==> src/rtl/display_scheduler.sv <==
// Display source scheduler: shares a 2-digit 7-segment refresh driver between four
// 8-bit sources. Optional blank interval between sources is built when DISP_BLANK_EN is defined.
module display_scheduler #(
   parameter int PRESCALE = 50000,
   parameter int DWELL    = 256
) (
   input  logic       Clk,
   input  logic       Rst_n,
   input  logic [7:0] Src0,
   input  logic [7:0] Src1,
   input  logic [7:0] Src2,
   input  logic [7:0] Src3,
   input  logic [3:0] Src_en,
   input  logic       Hold_req,
   input  logic [1:0] Hold_src,
   output logic       Hold_ack,
   output logic       Cen,
   output logic [1:0] Sel,
   output logic [7:0] OutD
);

   // state | meaning
   // IDLE  | no source enabled, display shows 00
   // SCAN  | rotating through enabled sources on the dwell timer
   // HOLD  | one source pinned by Hold_req
   // BLANK | display dark until the next Cen after a rotation step

   localparam int PW = (PRESCALE > 1) ? $clog2(PRESCALE) : 1;
   localparam int DW = (DWELL > 1) ? $clog2(DWELL) : 1;
   localparam logic [PW-1:0] P_LAST = PW'(PRESCALE - 1);
   localparam logic [DW-1:0] D_LAST = DW'(DWELL - 1);

`ifdef DISP_BLANK_EN
   typedef enum logic [1:0] {IDLE, SCAN, HOLD, BLANK} state_t;
`else
   typedef enum logic [1:0] {IDLE, SCAN, HOLD} state_t;
`endif

   state_t          state, state_n;
   logic [1:0]      sel, sel_n;
   logic [PW-1:0]   pcnt;
   logic [DW-1:0]   dcnt;
   logic [7:0]      out_d;
   logic [7:0]      src_sel;
   logic [1:0]      sel_next_en;
   logic [1:0]      sel_lowest;
   logic            cen;
   logic            expire;
   logic            any_en;

   function automatic logic [1:0] next_enabled(input logic [1:0] cur, input logic [3:0] en);
      logic [1:0] idx;
      logic [1:0] res;
      res = cur;
      // Walk downward so the closest upward neighbour is the last one written.
      for (int i = 3; i >= 1; i--) begin
         idx = cur + 2'(i);
         if (en[idx]) res = idx;
      end
      return res;
   endfunction

   function automatic logic [1:0] lowest_enabled(input logic [3:0] en);
      logic [1:0] res;
      res = 2'd0;
      for (int i = 3; i >= 0; i--) begin
         if (en[i]) res = 2'(i);
      end
      return res;
   endfunction

   always_ff @(posedge Clk or negedge Rst_n) begin
      if (!Rst_n)              pcnt <= '0;
      else if (pcnt == P_LAST) pcnt <= '0;
      else                     pcnt <= pcnt + PW'(1);
   end

   assign cen         = (pcnt == P_LAST);
   assign any_en      = |Src_en;
   assign expire      = (state == SCAN) && cen && (dcnt == D_LAST);
   assign sel_next_en = next_enabled(sel, Src_en);
   assign sel_lowest  = lowest_enabled(Src_en);

   always_comb begin
      src_sel = 8'h00;
      case (sel)
         2'd0: src_sel = Src0;
         2'd1: src_sel = Src1;
         2'd2: src_sel = Src2;
         2'd3: src_sel = Src3;
         default: src_sel = 8'h00;
      endcase
   end

   always_ff @(posedge Clk or negedge Rst_n) begin
      if (!Rst_n) begin
         state <= IDLE;
         sel   <= 2'd0;
      end else begin
         state <= state_n;
         sel   <= sel_n;
      end
   end

   always_comb begin
      state_n = state;
      sel_n   = sel;
      case (state)
         IDLE: begin
            if (Hold_req) begin
               state_n = HOLD;
               sel_n   = Hold_src;
            end else if (any_en) begin
               state_n = SCAN;
               sel_n   = sel_lowest;
            end
         end
         SCAN: begin
            if (Hold_req) begin
               state_n = HOLD;
               sel_n   = Hold_src;
            end else if (!any_en) begin
               state_n = IDLE;
            end else if (!Src_en[sel]) begin
               sel_n = sel_next_en;
            end else if (expire) begin
               sel_n = sel_next_en;
`ifdef DISP_BLANK_EN
               if (sel_next_en != sel) state_n = BLANK;
`endif
            end
         end
         HOLD: begin
            if (Hold_req) begin
               sel_n = Hold_src;
            end else if (!any_en) begin
               state_n = IDLE;
            end else begin
               state_n = SCAN;
               if (!Src_en[sel]) sel_n = sel_next_en;
            end
         end
`ifdef DISP_BLANK_EN
         BLANK: begin
            if (Hold_req) begin
               state_n = HOLD;
               sel_n   = Hold_src;
            end else if (!any_en) begin
               state_n = IDLE;
            end else begin
               if (!Src_en[sel]) sel_n = sel_next_en;
               if (cen) state_n = SCAN;
            end
         end
`endif
         default: begin
            state_n = IDLE;
            sel_n   = 2'd0;
         end
      endcase
   end

   // Dwell restarts whenever the shown source or the state changes, so each source gets a full period.
   always_ff @(posedge Clk or negedge Rst_n) begin
      if (!Rst_n)
         dcnt <= '0;
      else if ((state != SCAN) || (state_n != state) || (sel_n != sel))
         dcnt <= '0;
      else if (cen)
         dcnt <= (dcnt == D_LAST) ? '0 : dcnt + DW'(1);
   end

   always_ff @(posedge Clk or negedge Rst_n) begin
      if (!Rst_n)                              out_d <= 8'h00;
      else if (state == SCAN || state == HOLD) out_d <= src_sel;
      else                                     out_d <= 8'h00;
   end

   assign Cen      = cen;
   assign Sel      = sel;
   assign OutD     = out_d;
   assign Hold_ack = (state == HOLD);

endmodule

==> config.mk <==
export PLATFORM = asap7
export DESIGN_NAME = display_scheduler
export DESIGN_NICKNAME = d
export VERILOG_FILES = /design/src/rtl/display_scheduler.sv
export SDC_FILE = /design/constraint.sdc
export NUM_CORES = 1
export LEC_CHECK = 0
export BUFFER_PORTS_ARGS = -buffer_cell BUFx2_ASAP7_75t_R
export CORE_MARGIN = 3
export CORE_UTILIZATION = 50
export CORNER = TC
export CTS_BUF_LIST = BUFx16f_ASAP7_75t_R
export CTS_CLUSTER_SIZE = 8
export DETAILED_ROUTE_END_ITERATION = 8
export GPL_TIMING_DRIVEN = 0
export PLACE_DENSITY_LB_ADDON = 0.1
export SYNTH_ARGS = -nofsm -noshare
export SYNTH_HDL_FRONTEND = slang
export SYNTH_SLANG_ARGS = --single-unit
==> constraint.sdc <==
# times in ps, capacitances in fF
create_clock -name Clk -period 437 [get_ports Clk]
set_input_delay 87.4 -clock Clk [delete_from_list [all_inputs] [get_ports Clk]]
set_output_delay 87.4 -clock Clk [all_outputs]
set_load 0.5 [all_outputs]
==> results of run 1 <==
==> logic make-up (layout without fill, tap and decap cells) <==
kind of cell,count (synthesis),after routing,synth area share
compound gates,59,59,0.183
xor+xnor,14,14,0.0684
buf+inv,39,103,0.0631
flops,36,36,0.413
other cells,1,36,0.00132
simple gates,96,96,0.271
==> final cells by class <==
cell class / count / area [µm²]
repair buffers: 56 / 4.14
multi-input cells: 169 / 17.3
plain buffers: 10 / 0.816
inverters: 29 / 1.27
clock buffers: 5 / 1.60
tie cells: 36 / 1.57
flip-flops and latches: 36 / 13.6
fillers: 351 / 21.2
clock inverters: 3 / 0.219
well taps: 58 / 1.69
==> worst max-delay path by stage <==
stage / start / to / slack [ps] / depth (start not counted)
6_report: pcnt[0] / dcnt[4] / 14 / 9
5_1_grt: pcnt[0] / dcnt[4] / 4 / 9
4_1_cts: pcnt[0] / dcnt[4] / 2 / 9
3_5_place_dp: pcnt[0] / dcnt[4] / -1 / 9
3_3_place_gp: pcnt[0] / dcnt[4] / 1 / 9
2_1_floorplan: pcnt[0] / dcnt[0] / 26 / 9
==> power by group through the flow <==
stage	Sequential [mW]	Clock [mW]	Combinational, mW
global route	0.0744	0.129	0.0893
CTS	0.0742	0.126	0.0844
floorplan	0.0748	0	0.0618
detailed placement	0.0752	0	0.0841
finish	0.0740	0.124	0.0837
global placement	0.0751	0	0.0838
==> flip-flops by register name, summed over array words and instances (netlist names) <==
register and cells:
OutD 8, pcnt 16, dcnt 8, state 2, Sel 2
==> through the flow <==
step           setup slack (ps)  setup TNS [ps]  instance area (µm²)  power [mW]
2_1_floorplan              25.9               0                 34.6       0.137
3_3_place_gp               1.18               0                 40.1       0.159
3_5_place_dp              -1.29           -1.63                 40.1       0.159
4_1_cts                    1.93               0                 41.9       0.284
5_1_grt                    4.35               0                 42.2       0.293
6_report                   14.4               0                 42.2       0.282
==> placed cells by master (no fill, tap or decap), types with 10 or more instances in the layout <==
cell type / Yosys / layout
INVx1: 29 / 29
OR3x1: 12 / 12
AO21x1: 28 / 28
BUFx2: 8 / 60
TIEHIx1: 1 / 36
OA211x2: 12 / 12
AND2x2: 22 / 22
OR2x2: 14 / 14
DFFASRHQNx1: 36 / 36
NAND2x1: 10 / 10
==> repair_timing <==
action	in CTS	in global routing
hold buffers	0	0
setup endpoints to repair	0	8
setup buffers	0	4
==> routing by layer <==
metal  vias up  GRT usage
M1        1006          -
M2        1295     0.0798
M3         122     0.0828
M4          72     0.0216
M5           2     0.0363
M6           0          0
M7           -          0
==> results.py, run 1 <==
metrics = {
    "placed_design": {
        "place_hpwl_um": 589,
        "dp_cells": 390,
        "portBuffers": 52,
        "gp_congestion": 0.560,
    },
    "critical_path": {
        "crit_path_end_kind": "flop",
        "cp_slowest_cell": "DFFASRHQNx1",
        "critical_path_class": "reg2reg",
        "cp-start-kind": "flop",
        "critical-path-top-delay-family": "simple AND/OR/NAND/NOR gates",
        "timing.rr.end": "dcnt[4]",
        "slowest_delay_ps": 74,
        "path_max_fanout": 10,
        "r2r_start": "pcnt[0]",
        "crit_path_cell_trace": "OR4x2 > OR4x1 > OR3x1 > BUFx6f > OA211x2 > AO21x1 > OR3x2 > XNOR2x1 > AND5x1",
        "path_buf_inv": 1,
        "rrSetupSlack_ps": 14,
        "reg2reg_depth": 9,
        "arrival_ps": 443,
        "critPathRequiredTime_ps": 457,
    },
    "sta": {
        "fin_hold_ws_ps": 61.4,
        "fin_crit_ps": 423,
        "setup_viol": 0,
        "finalHoldViolCount": 0,
        "slew_violations": 0,
        "clock_skew_ps": 2.82,
        "worstMarginPinSlew_ps": 161,
        "fmax_ghz": 2.37,
        "period_share": 0.967,
        "slew_headroom": 0.496,
        "rsz0062_at_grt": "no",
    },
    "logic_synthesis": {
        "synth_top_area_share": 0.413,
        "yosysTopAreaCell": "DFFASRHQNx1",
        "synthCells": 245,
        "netlist_top_cells_area": "DFFASRHQNx1, AO21x1, AND2x2, OA211x2, INVx1",
        "ys.warnings.count": 1,
        "synth_area_per_cell_um2": 0.135,
        "async_reset_ff_frac": 1.00,
        "yosys-top-cells-count": "DFFASRHQNx1, INVx1, AO21x1, AND2x2, OR2x2",
        "synth-seq-area-share": 0.413,
        "synth_area_um2": 33.0,
        "synth.most_common_cell": "DFFASRHQNx1",
        "ys_ff_latch": 36,
        "yosysUniqueCellTypes": 30,
        "ys.flop_type": "DFFASRHQNx1",
    },
    "power_and_ir_drop": {
        "clkPwrFrac": 0.441,
        "switching_power_mw": 0.0858,
        "vdd_drop_max_mv": 2.88,
        "internal-power_mw": 0.196,
        "netSwitchingFraction": 0.304,
        "cellPowerDensity_nw_per_um2": 6680,
        "share_comb_of_total_power": 0.297,
        "leakage_nw": 32.0,
        "seqPwrFrac": 0.263,
    },
    "drt": {
        "drt-initial-drc-count": 67,
        "routed_wl_um": 732,
        "vias": 2497,
        "wl_per_cell_um": 1.82,
        "ant_nets": 0,
        "viasPerCell": 6.21,
        "wl_m3_um": 320,
        "m4_length_um": 70,
        "firstDrtPassIters": 2,
        "drc": 0,
        "wl_m2_um": 234,
    },
    "global_routing": {
        "grt_use_total": 0.0445,
        "grt_pass1_vias": 2407,
        "grt_pass1_wl_mm": 1.13,
        "grt_max_degree": 37,
        "grt.overflow.total": 0,
    },
    "min_path": {
        "min_from": "pcnt[0]",
        "min_to": "pcnt[0]",
        "min_path_cells": 0,
        "hold_class": "reg2reg",
    },
    "clock_tree": {
        "clk_latency_ps": 41,
        "htree_levels": 2,
        "cts.sinks": 36,
        "cts.path.max_buffers": 2,
        "cts_tree": "built",
        "numCtsBuffers": 5,
        "ctsResizeCount": 0,
        "ctsRootBufferMaster": "BUFx16f",
        "clkTransAtPathRegs_ps": 11,
    },
    "floorplan": {
        "die_h_um": 14.1,
        "die_x_um": 14.1,
        "io_pins": 53,
        "rows": 29,
        "die_area_um2": 200,
        "core-area_um2": 63.4,
        "start_util": 0.521,
    },
    "final_layout": {
        "fin_cells": 402,
        "antenna_cells": 0,
        "finish.utilization": 0.666,
        "drive_gt1_frac": 0.424,
        "syn_to_final_growth_pct": 27.8,
        "fin_nets": 384,
    },
    "flow_run": {
        "maxCapViolations": 0,
    },
    "run_status": {
        "status": "complete, no violations",
    },
}
Note: power is estimated with default switching activity, not from simulation.
==> run 2, diff against run 1 <==
==> constraint.sdc (replaced) <==
# times in ps, capacitances in fF
create_clock -name Clk -period 400 [get_ports Clk]
set_input_delay 80 -clock Clk [delete_from_list [all_inputs] [get_ports Clk]]
set_output_delay 80 -clock Clk [all_outputs]
set_load 0.5 [all_outputs]
==> run 2 against run 1 <==
The run now ends with setup timing unresolved. Clock power increased by 8%. First-iteration DRC count decreased by 27%. Fmax increased by 5.0%. Sequential share of layout area decreased by 0.57 points. Hold slack improved by 4.6 ps. Register-to-register slack got worse by 17 ps. Utilization increased by 1.2 points. Clock skew increased by 0.58 ps. Via count increased by 4.1%. Critical path type unchanged. Setup slack got worse by 17 ps. Critical endpoint unchanged. Largest power group unchanged. Power increased by 8.6%.
==> results.py, run 2 (synthesis results as in run 1) <==
metrics = {
    "sta": {
        "slew_headroom": 0.517,
        "rsz0062_at_grt": "yes",
        "fmax_ghz": 2.48,
        "clock_skew_ps": 3.40,
        "finalHoldViolCount": 0,
        "period_share": 1.01,
        "setup_viol": 4,
        "slew_violations": 0,
        "fin_crit_ps": 403,
        "worstMarginPinSlew_ps": 155,
        "fin_hold_ws_ps": 66.0,
        "fin_ws_ps": -2.57,
    },
    "placed_design": {
        "place_hpwl_um": 585,
        "gp_congestion": 0.554,
        "dp_slack_ps": -31.6,
        "dpl_cell_area_um2": 40.1,
        "portBuffers": 52,
    },
    "clock_tree": {
        "cts_tree": "built",
        "cts_hold_buf": 0,
        "cts.path.max_buffers": 2,
        "ctsRootBufferMaster": "BUFx16f",
        "htree_levels": 2,
        "cts.sinks": 36,
        "clk_latency_ps": 41,
        "clkTransAtPathRegs_ps": 11,
        "numCtsBuffers": 5,
    },
    "floorplan": {
        "io_pins": 53,
        "rows": 29,
        "core-area_um2": 63.4,
        "start_util": 0.521,
        "die_area_um2": 200,
        "die_x_um": 14.1,
        "die_h_um": 14.1,
    },
    "global_routing": {
        "grt_use_total": 0.0451,
        "grt_max_degree": 37,
        "grt.overflow.total": 0,
        "grt_pass1_vias": 2416,
        "grt_pass1_wl_mm": 1.16,
    },
    "final_layout": {
        "fin_area_um2": 43.0,
        "layout_common_cells": "BUFx2, DFFASRHQNx1, TIEHIx1",
        "drive_gt1_frac": 0.436,
        "largest_register_ffs": 16,
        "syn_to_final_growth_pct": 30.1,
        "fin_nets": 393,
        "layout_commonest_cell": "BUFx2",
        "antenna_cells": 0,
        "top_register": "pcnt",
    },
    "min_path": {
        "hold_class": "in2async",
    },
    "critical_path": {
        "critPathRequiredTime_ps": 420,
        "critical_path_class": "reg2reg",
        "r2r_start": "pcnt[3]",
        "rrSetupSlack_ps": -3,
        "arrival_ps": 423,
        "cp-start-kind": "flop",
        "reg2reg_depth": 9,
        "crit_path_end_kind": "flop",
        "path_max_fanout": 8,
        "timing.rr.end": "dcnt[4]",
    },
    "run_status": {
        "violations": "setup timing",
        "status": "finished, violations left",
    },
    "drt": {
        "firstDrtPassIters": 2,
        "wl_per_cell_um": 1.81,
        "m4_length_um": 70,
        "drt-initial-drc-count": 49,
        "wl_m2_um": 236,
        "ant_nets": 0,
        "routed_wl_um": 742,
        "drc": 0,
        "viasPerCell": 6.32,
        "vias": 2599,
        "wl_m3_um": 331,
    },
    "power_and_ir_drop": {
        "switching_power_mw": 0.0925,
        "cellPowerDensity_nw_per_um2": 7120,
        "clkPwrFrac": 0.438,
        "internal-power_mw": 0.214,
        "vdd_drop_max_mv": 4.43,
        "seqPwrFrac": 0.264,
        "netSwitchingFraction": 0.302,
        "share_comb_of_total_power": 0.297,
        "leakage_nw": 33.8,
    },
    "flow_run": {
        "maxCapViolations": 0,
    },
}
## run 2: cell count changes in the layout (fill, tap and decap cells not counted)
cell,change
INVx2,-1
INVx4,+1
INVx5,-1
BUFx3,+9
INVx1,+1
## run 2: power groups by stage
stage / Combinational, mW / Sequential, mW / Clock [mW]
finish: 0.0910 / 0.0809 / 0.134
global route: 0.0969 / 0.0814 / 0.139
CTS: 0.0918 / 0.0810 / 0.135
detailed placement: 0.0916 / 0.0822 / 0
global placement: 0.0913 / 0.0820 / 0
floorplan: 0.0675 / 0.0817 / 0
## run 2: repair_timing
action | CTS | global route
gates resized for setup | 0 | 0
setup buffers | 9 | 4
pin swaps | 5 | 14
hold endpoints to repair | 0 | 0
setup endpoints to repair | 8 | 9
## run 2: metal layers
metal / up-vias / global-route usage / part of all wire
M4: 70 / 0.0202 / 0.094
M7: - / 0 / 0
M2: 1358 / 0.0861 / 0.32
M3: 147 / 0.0817 / 0.45
M1: 1024 / - / -
M5: 0 / 0.0352 / 0.14
M6: 0 / 0 / 0
## run 2: worst max path at each step
stage	from	to	slack, ps	depth (start not counted)
floorplan	pcnt[0]	dcnt[0]	-7	9
global placement	pcnt[0]	dcnt[4]	-31	9
detailed placement	pcnt[0]	dcnt[4]	-32	9
CTS	pcnt[2]	dcnt[4]	-4	9
global route	pcnt[0]	dcnt[4]	-11	9
finish	pcnt[3]	dcnt[4]	-3	9
## run 2: worst max-delay path, stage by stage, from the launching register on
cell and delay [ps]:
DFFASRHQNx1 63, OR4x2 51, OR4x1 37, OR3x1 38
BUFx6f 23, OA211x2 31, AO21x1 23, OR3x2 36
XNOR2x1 32, AND5x1 48
## run 2: final cells by class
cell class	count	area, µm²
sequential	36	13.6
timing repair buffer	65	4.93
tap	58	1.69
fill	356	20.4
multi-input combinational	169	17.3
inverter	29	1.27
buffer	10	0.816
clock inverter	3	0.190
tie	36	1.57
clock buffer	5	1.60
## run 2: through the flow
step | TNS, ps | total power [mW] | util | std cells
finish | -6.32 | 0.306 | 0.678 | 411
CTS | -16.6 | 0.308 | 0.672 | 407
detailed placement | -224 | 0.174 | 0.631 | 390
floorplan | -30.6 | 0.149 | - | 280
global route | -50.8 | 0.317 | 0.678 | 411
global placement | -216 | 0.173 | 0.631 | 390
==> run 3, diff against run 2 <==
--- a/config.mk
+++ b/config.mk
@@ -6,7 +6,7 @@
 export NUM_CORES = 1
 export LEC_CHECK = 0
 export BUFFER_PORTS_ARGS = -buffer_cell BUFx2_ASAP7_75t_R
-export CORE_MARGIN = 3
+export CORE_MARGIN = 2
 export CORE_UTILIZATION = 50
 export CORNER = TC
 export CTS_BUF_LIST = BUFx16f_ASAP7_75t_R
==> run 3 against run 2 <==
The run now ends clean. Power rose by 0.40%. Count of clock-buffer cells in the layout did not move. Setup slack improved by 5.2 ps. Hold slack barely moved. Utilization fell by 0.054 points. Final cell count fell by 0.97%. Sequential share of layout area rose by 0.24 points. Critical path depth fell by 1. Sequential power barely moved. Non-clock buffer count fell by 4. Clock skew fell by 0.91 ps. Die area fell by 26%.
==> results.py, run 3 (synthesis results as in run 1) <==
metrics = {
    "sta": {
        "slew_headroom": 0.500,
        "period_share": 0.993,
        "setup_viol": 0,
        "fin_ws_ps": 2.66,
        "slew_violations": 0,
        "rsz0062_at_grt": "yes",
        "clock_skew_ps": 2.49,
        "fmax_ghz": 2.52,
        "worstMarginPinSlew_ps": 160,
        "fin_crit_ps": 397,
        "finalHoldViolCount": 0,
        "finalSetupTns_ps": 0,
    },
    "drt": {
        "drt-initial-drc-count": 59,
        "vias": 2534,
        "ant_nets": 0,
        "wl_m2_um": 242,
        "drc": 0,
        "m4_length_um": 56,
        "wl_per_cell_um": 1.70,
        "viasPerCell": 6.23,
        "routed_wl_um": 693,
        "wl_m3_um": 303,
        "firstDrtPassIters": 3,
    },
    "floorplan": {
        "die_h_um": 12.1,
        "die_area_um2": 147,
        "die_x_um": 12.1,
        "io_pins": 53,
        "core-area_um2": 63.0,
        "rows": 29,
        "start_util": 0.524,
    },
    "critical_path": {
        "path_max_fanout": 8,
        "arrival_ps": 419,
        "critPathRequiredTime_ps": 421,
        "cp-start-kind": "flop",
        "crit_path_end_kind": "flop",
        "critical_path_class": "reg2reg",
    },
    "global_routing": {
        "grt_pass1_wl_mm": 1.10,
        "grt_max_degree": 37,
        "grt.overflow.total": 0,
        "grt_pass1_vias": 2410,
        "grt_use_total": 0.0567,
    },
    "clock_tree": {
        "cts.path.max_buffers": 2,
        "ctsRootBufferMaster": "BUFx16f",
        "cts.sinks": 36,
        "clk_latency_ps": 40,
        "clkTransAtPathRegs_ps": 10,
        "cts_tree": "built",
        "ctsResizeCount": 0,
        "numCtsBuffers": 5,
        "cts_hold_buf": 0,
        "htree_levels": 2,
    },
    "final_layout": {
        "largest_register_ffs": 16,
        "fin_nets": 389,
        "fin_area_um2": 42.7,
        "drive_gt1_frac": 0.433,
        "top_register": "pcnt",
        "antenna_cells": 0,
        "finish.utilization": 0.677,
        "syn_to_final_growth_pct": 29.1,
        "layout_commonest_cell": "BUFx2",
        "layout_common_cells": "BUFx2, DFFASRHQNx1, TIEHIx1",
    },
    "placed_design": {
        "dpl_cell_area_um2": 40.1,
        "portBuffers": 52,
        "gp_congestion": 0.566,
        "place_hpwl_um": 530,
        "dp_slack_ps": -33.1,
    },
    "min_path": {
        "hold_class": "in2async",
    },
    "power_and_ir_drop": {
        "vdd_drop_max_mv": 3.00,
        "leakage_nw": 33.1,
        "cellPowerDensity_nw_per_um2": 7210,
    },
    "flow_run": {
        "maxCapViolations": 0,
    },
    "run_status": {
        "status": "complete, no violations",
    },
}
-- run 3: final cells by class --
type	count	area [µm²]
repair buffers	61	4.58
well taps	58	1.69
inverters	29	1.27
tie cells	36	1.57
clock buffers	5	1.60
flip-flops and latches	36	13.6
multi-input cells	169	17.3
clock inverters	3	0.219
plain buffers	10	0.816
fillers	376	20.3
-- run 3: worst paths after layout --
kind / from / endpoint / slack (ps) / cells after the start
max: dcnt[2] / dcnt[4] / 3 / 8
min: Rst_n / OutD[6] / 66 / 1
max reg2reg: dcnt[2] / dcnt[4] / 3 / 8
min reg2reg: dcnt[5] / dcnt[5] / 72 / 2
max in group asynchronous: Rst_n / pcnt[13] / 298 / 1
min in group Clk: Hold_req / state[1] / 68 / 2
-- run 3: metrics by stage --
step / std cells / power [mW] / hold WS [ps]
floorplan: 280 / 0.149 / 57.1
global placement: 390 / 0.173 / 59.1
detailed placement: 390 / 0.173 / 59.6
CTS: 407 / 0.310 / 66.9
global route: 407 / 0.318 / 66.4
finish: 407 / 0.307 / 65.9
-- run 3: power breakdown --
part | internal, mW | switching (mW)
sequential | 0.0783 | 0.00257
combinational | 0.0469 | 0.0440
clock | 0.0890 | 0.0466
-- run 3: what timing repair did --
item,CTS,global route
hold endpoints to repair,0,0
setup buffers,9,0
pin swaps,2,9
endpoints found under the setup margin,8,9
gates cloned,0,0
-- run 3: critical path, stage by stage, from the launching register on --
cell and delay [ps]:
DFFASRHQNx1 60, OR2x2 32, OR5x1 57, OR5x1 50, OR2x2 27, AO221x1 29, OA211x2 39, XNOR2x2 39
AND5x1 43
-- run 3: per-layer routing --
| metal | global-route usage | share of wire | vias to the layer above |
|---|---|---|---|
| M7 | 0 | 0 | - |
| M3 | 0.105 | 0.44 | 131 |
| M5 | 0.0447 | 0.13 | 0 |
| M6 | 0 | 0 | 0 |
| M2 | 0.113 | 0.35 | 1341 |
| M4 | 0.0187 | 0.081 | 47 |
| M1 | - | - | 1015 |
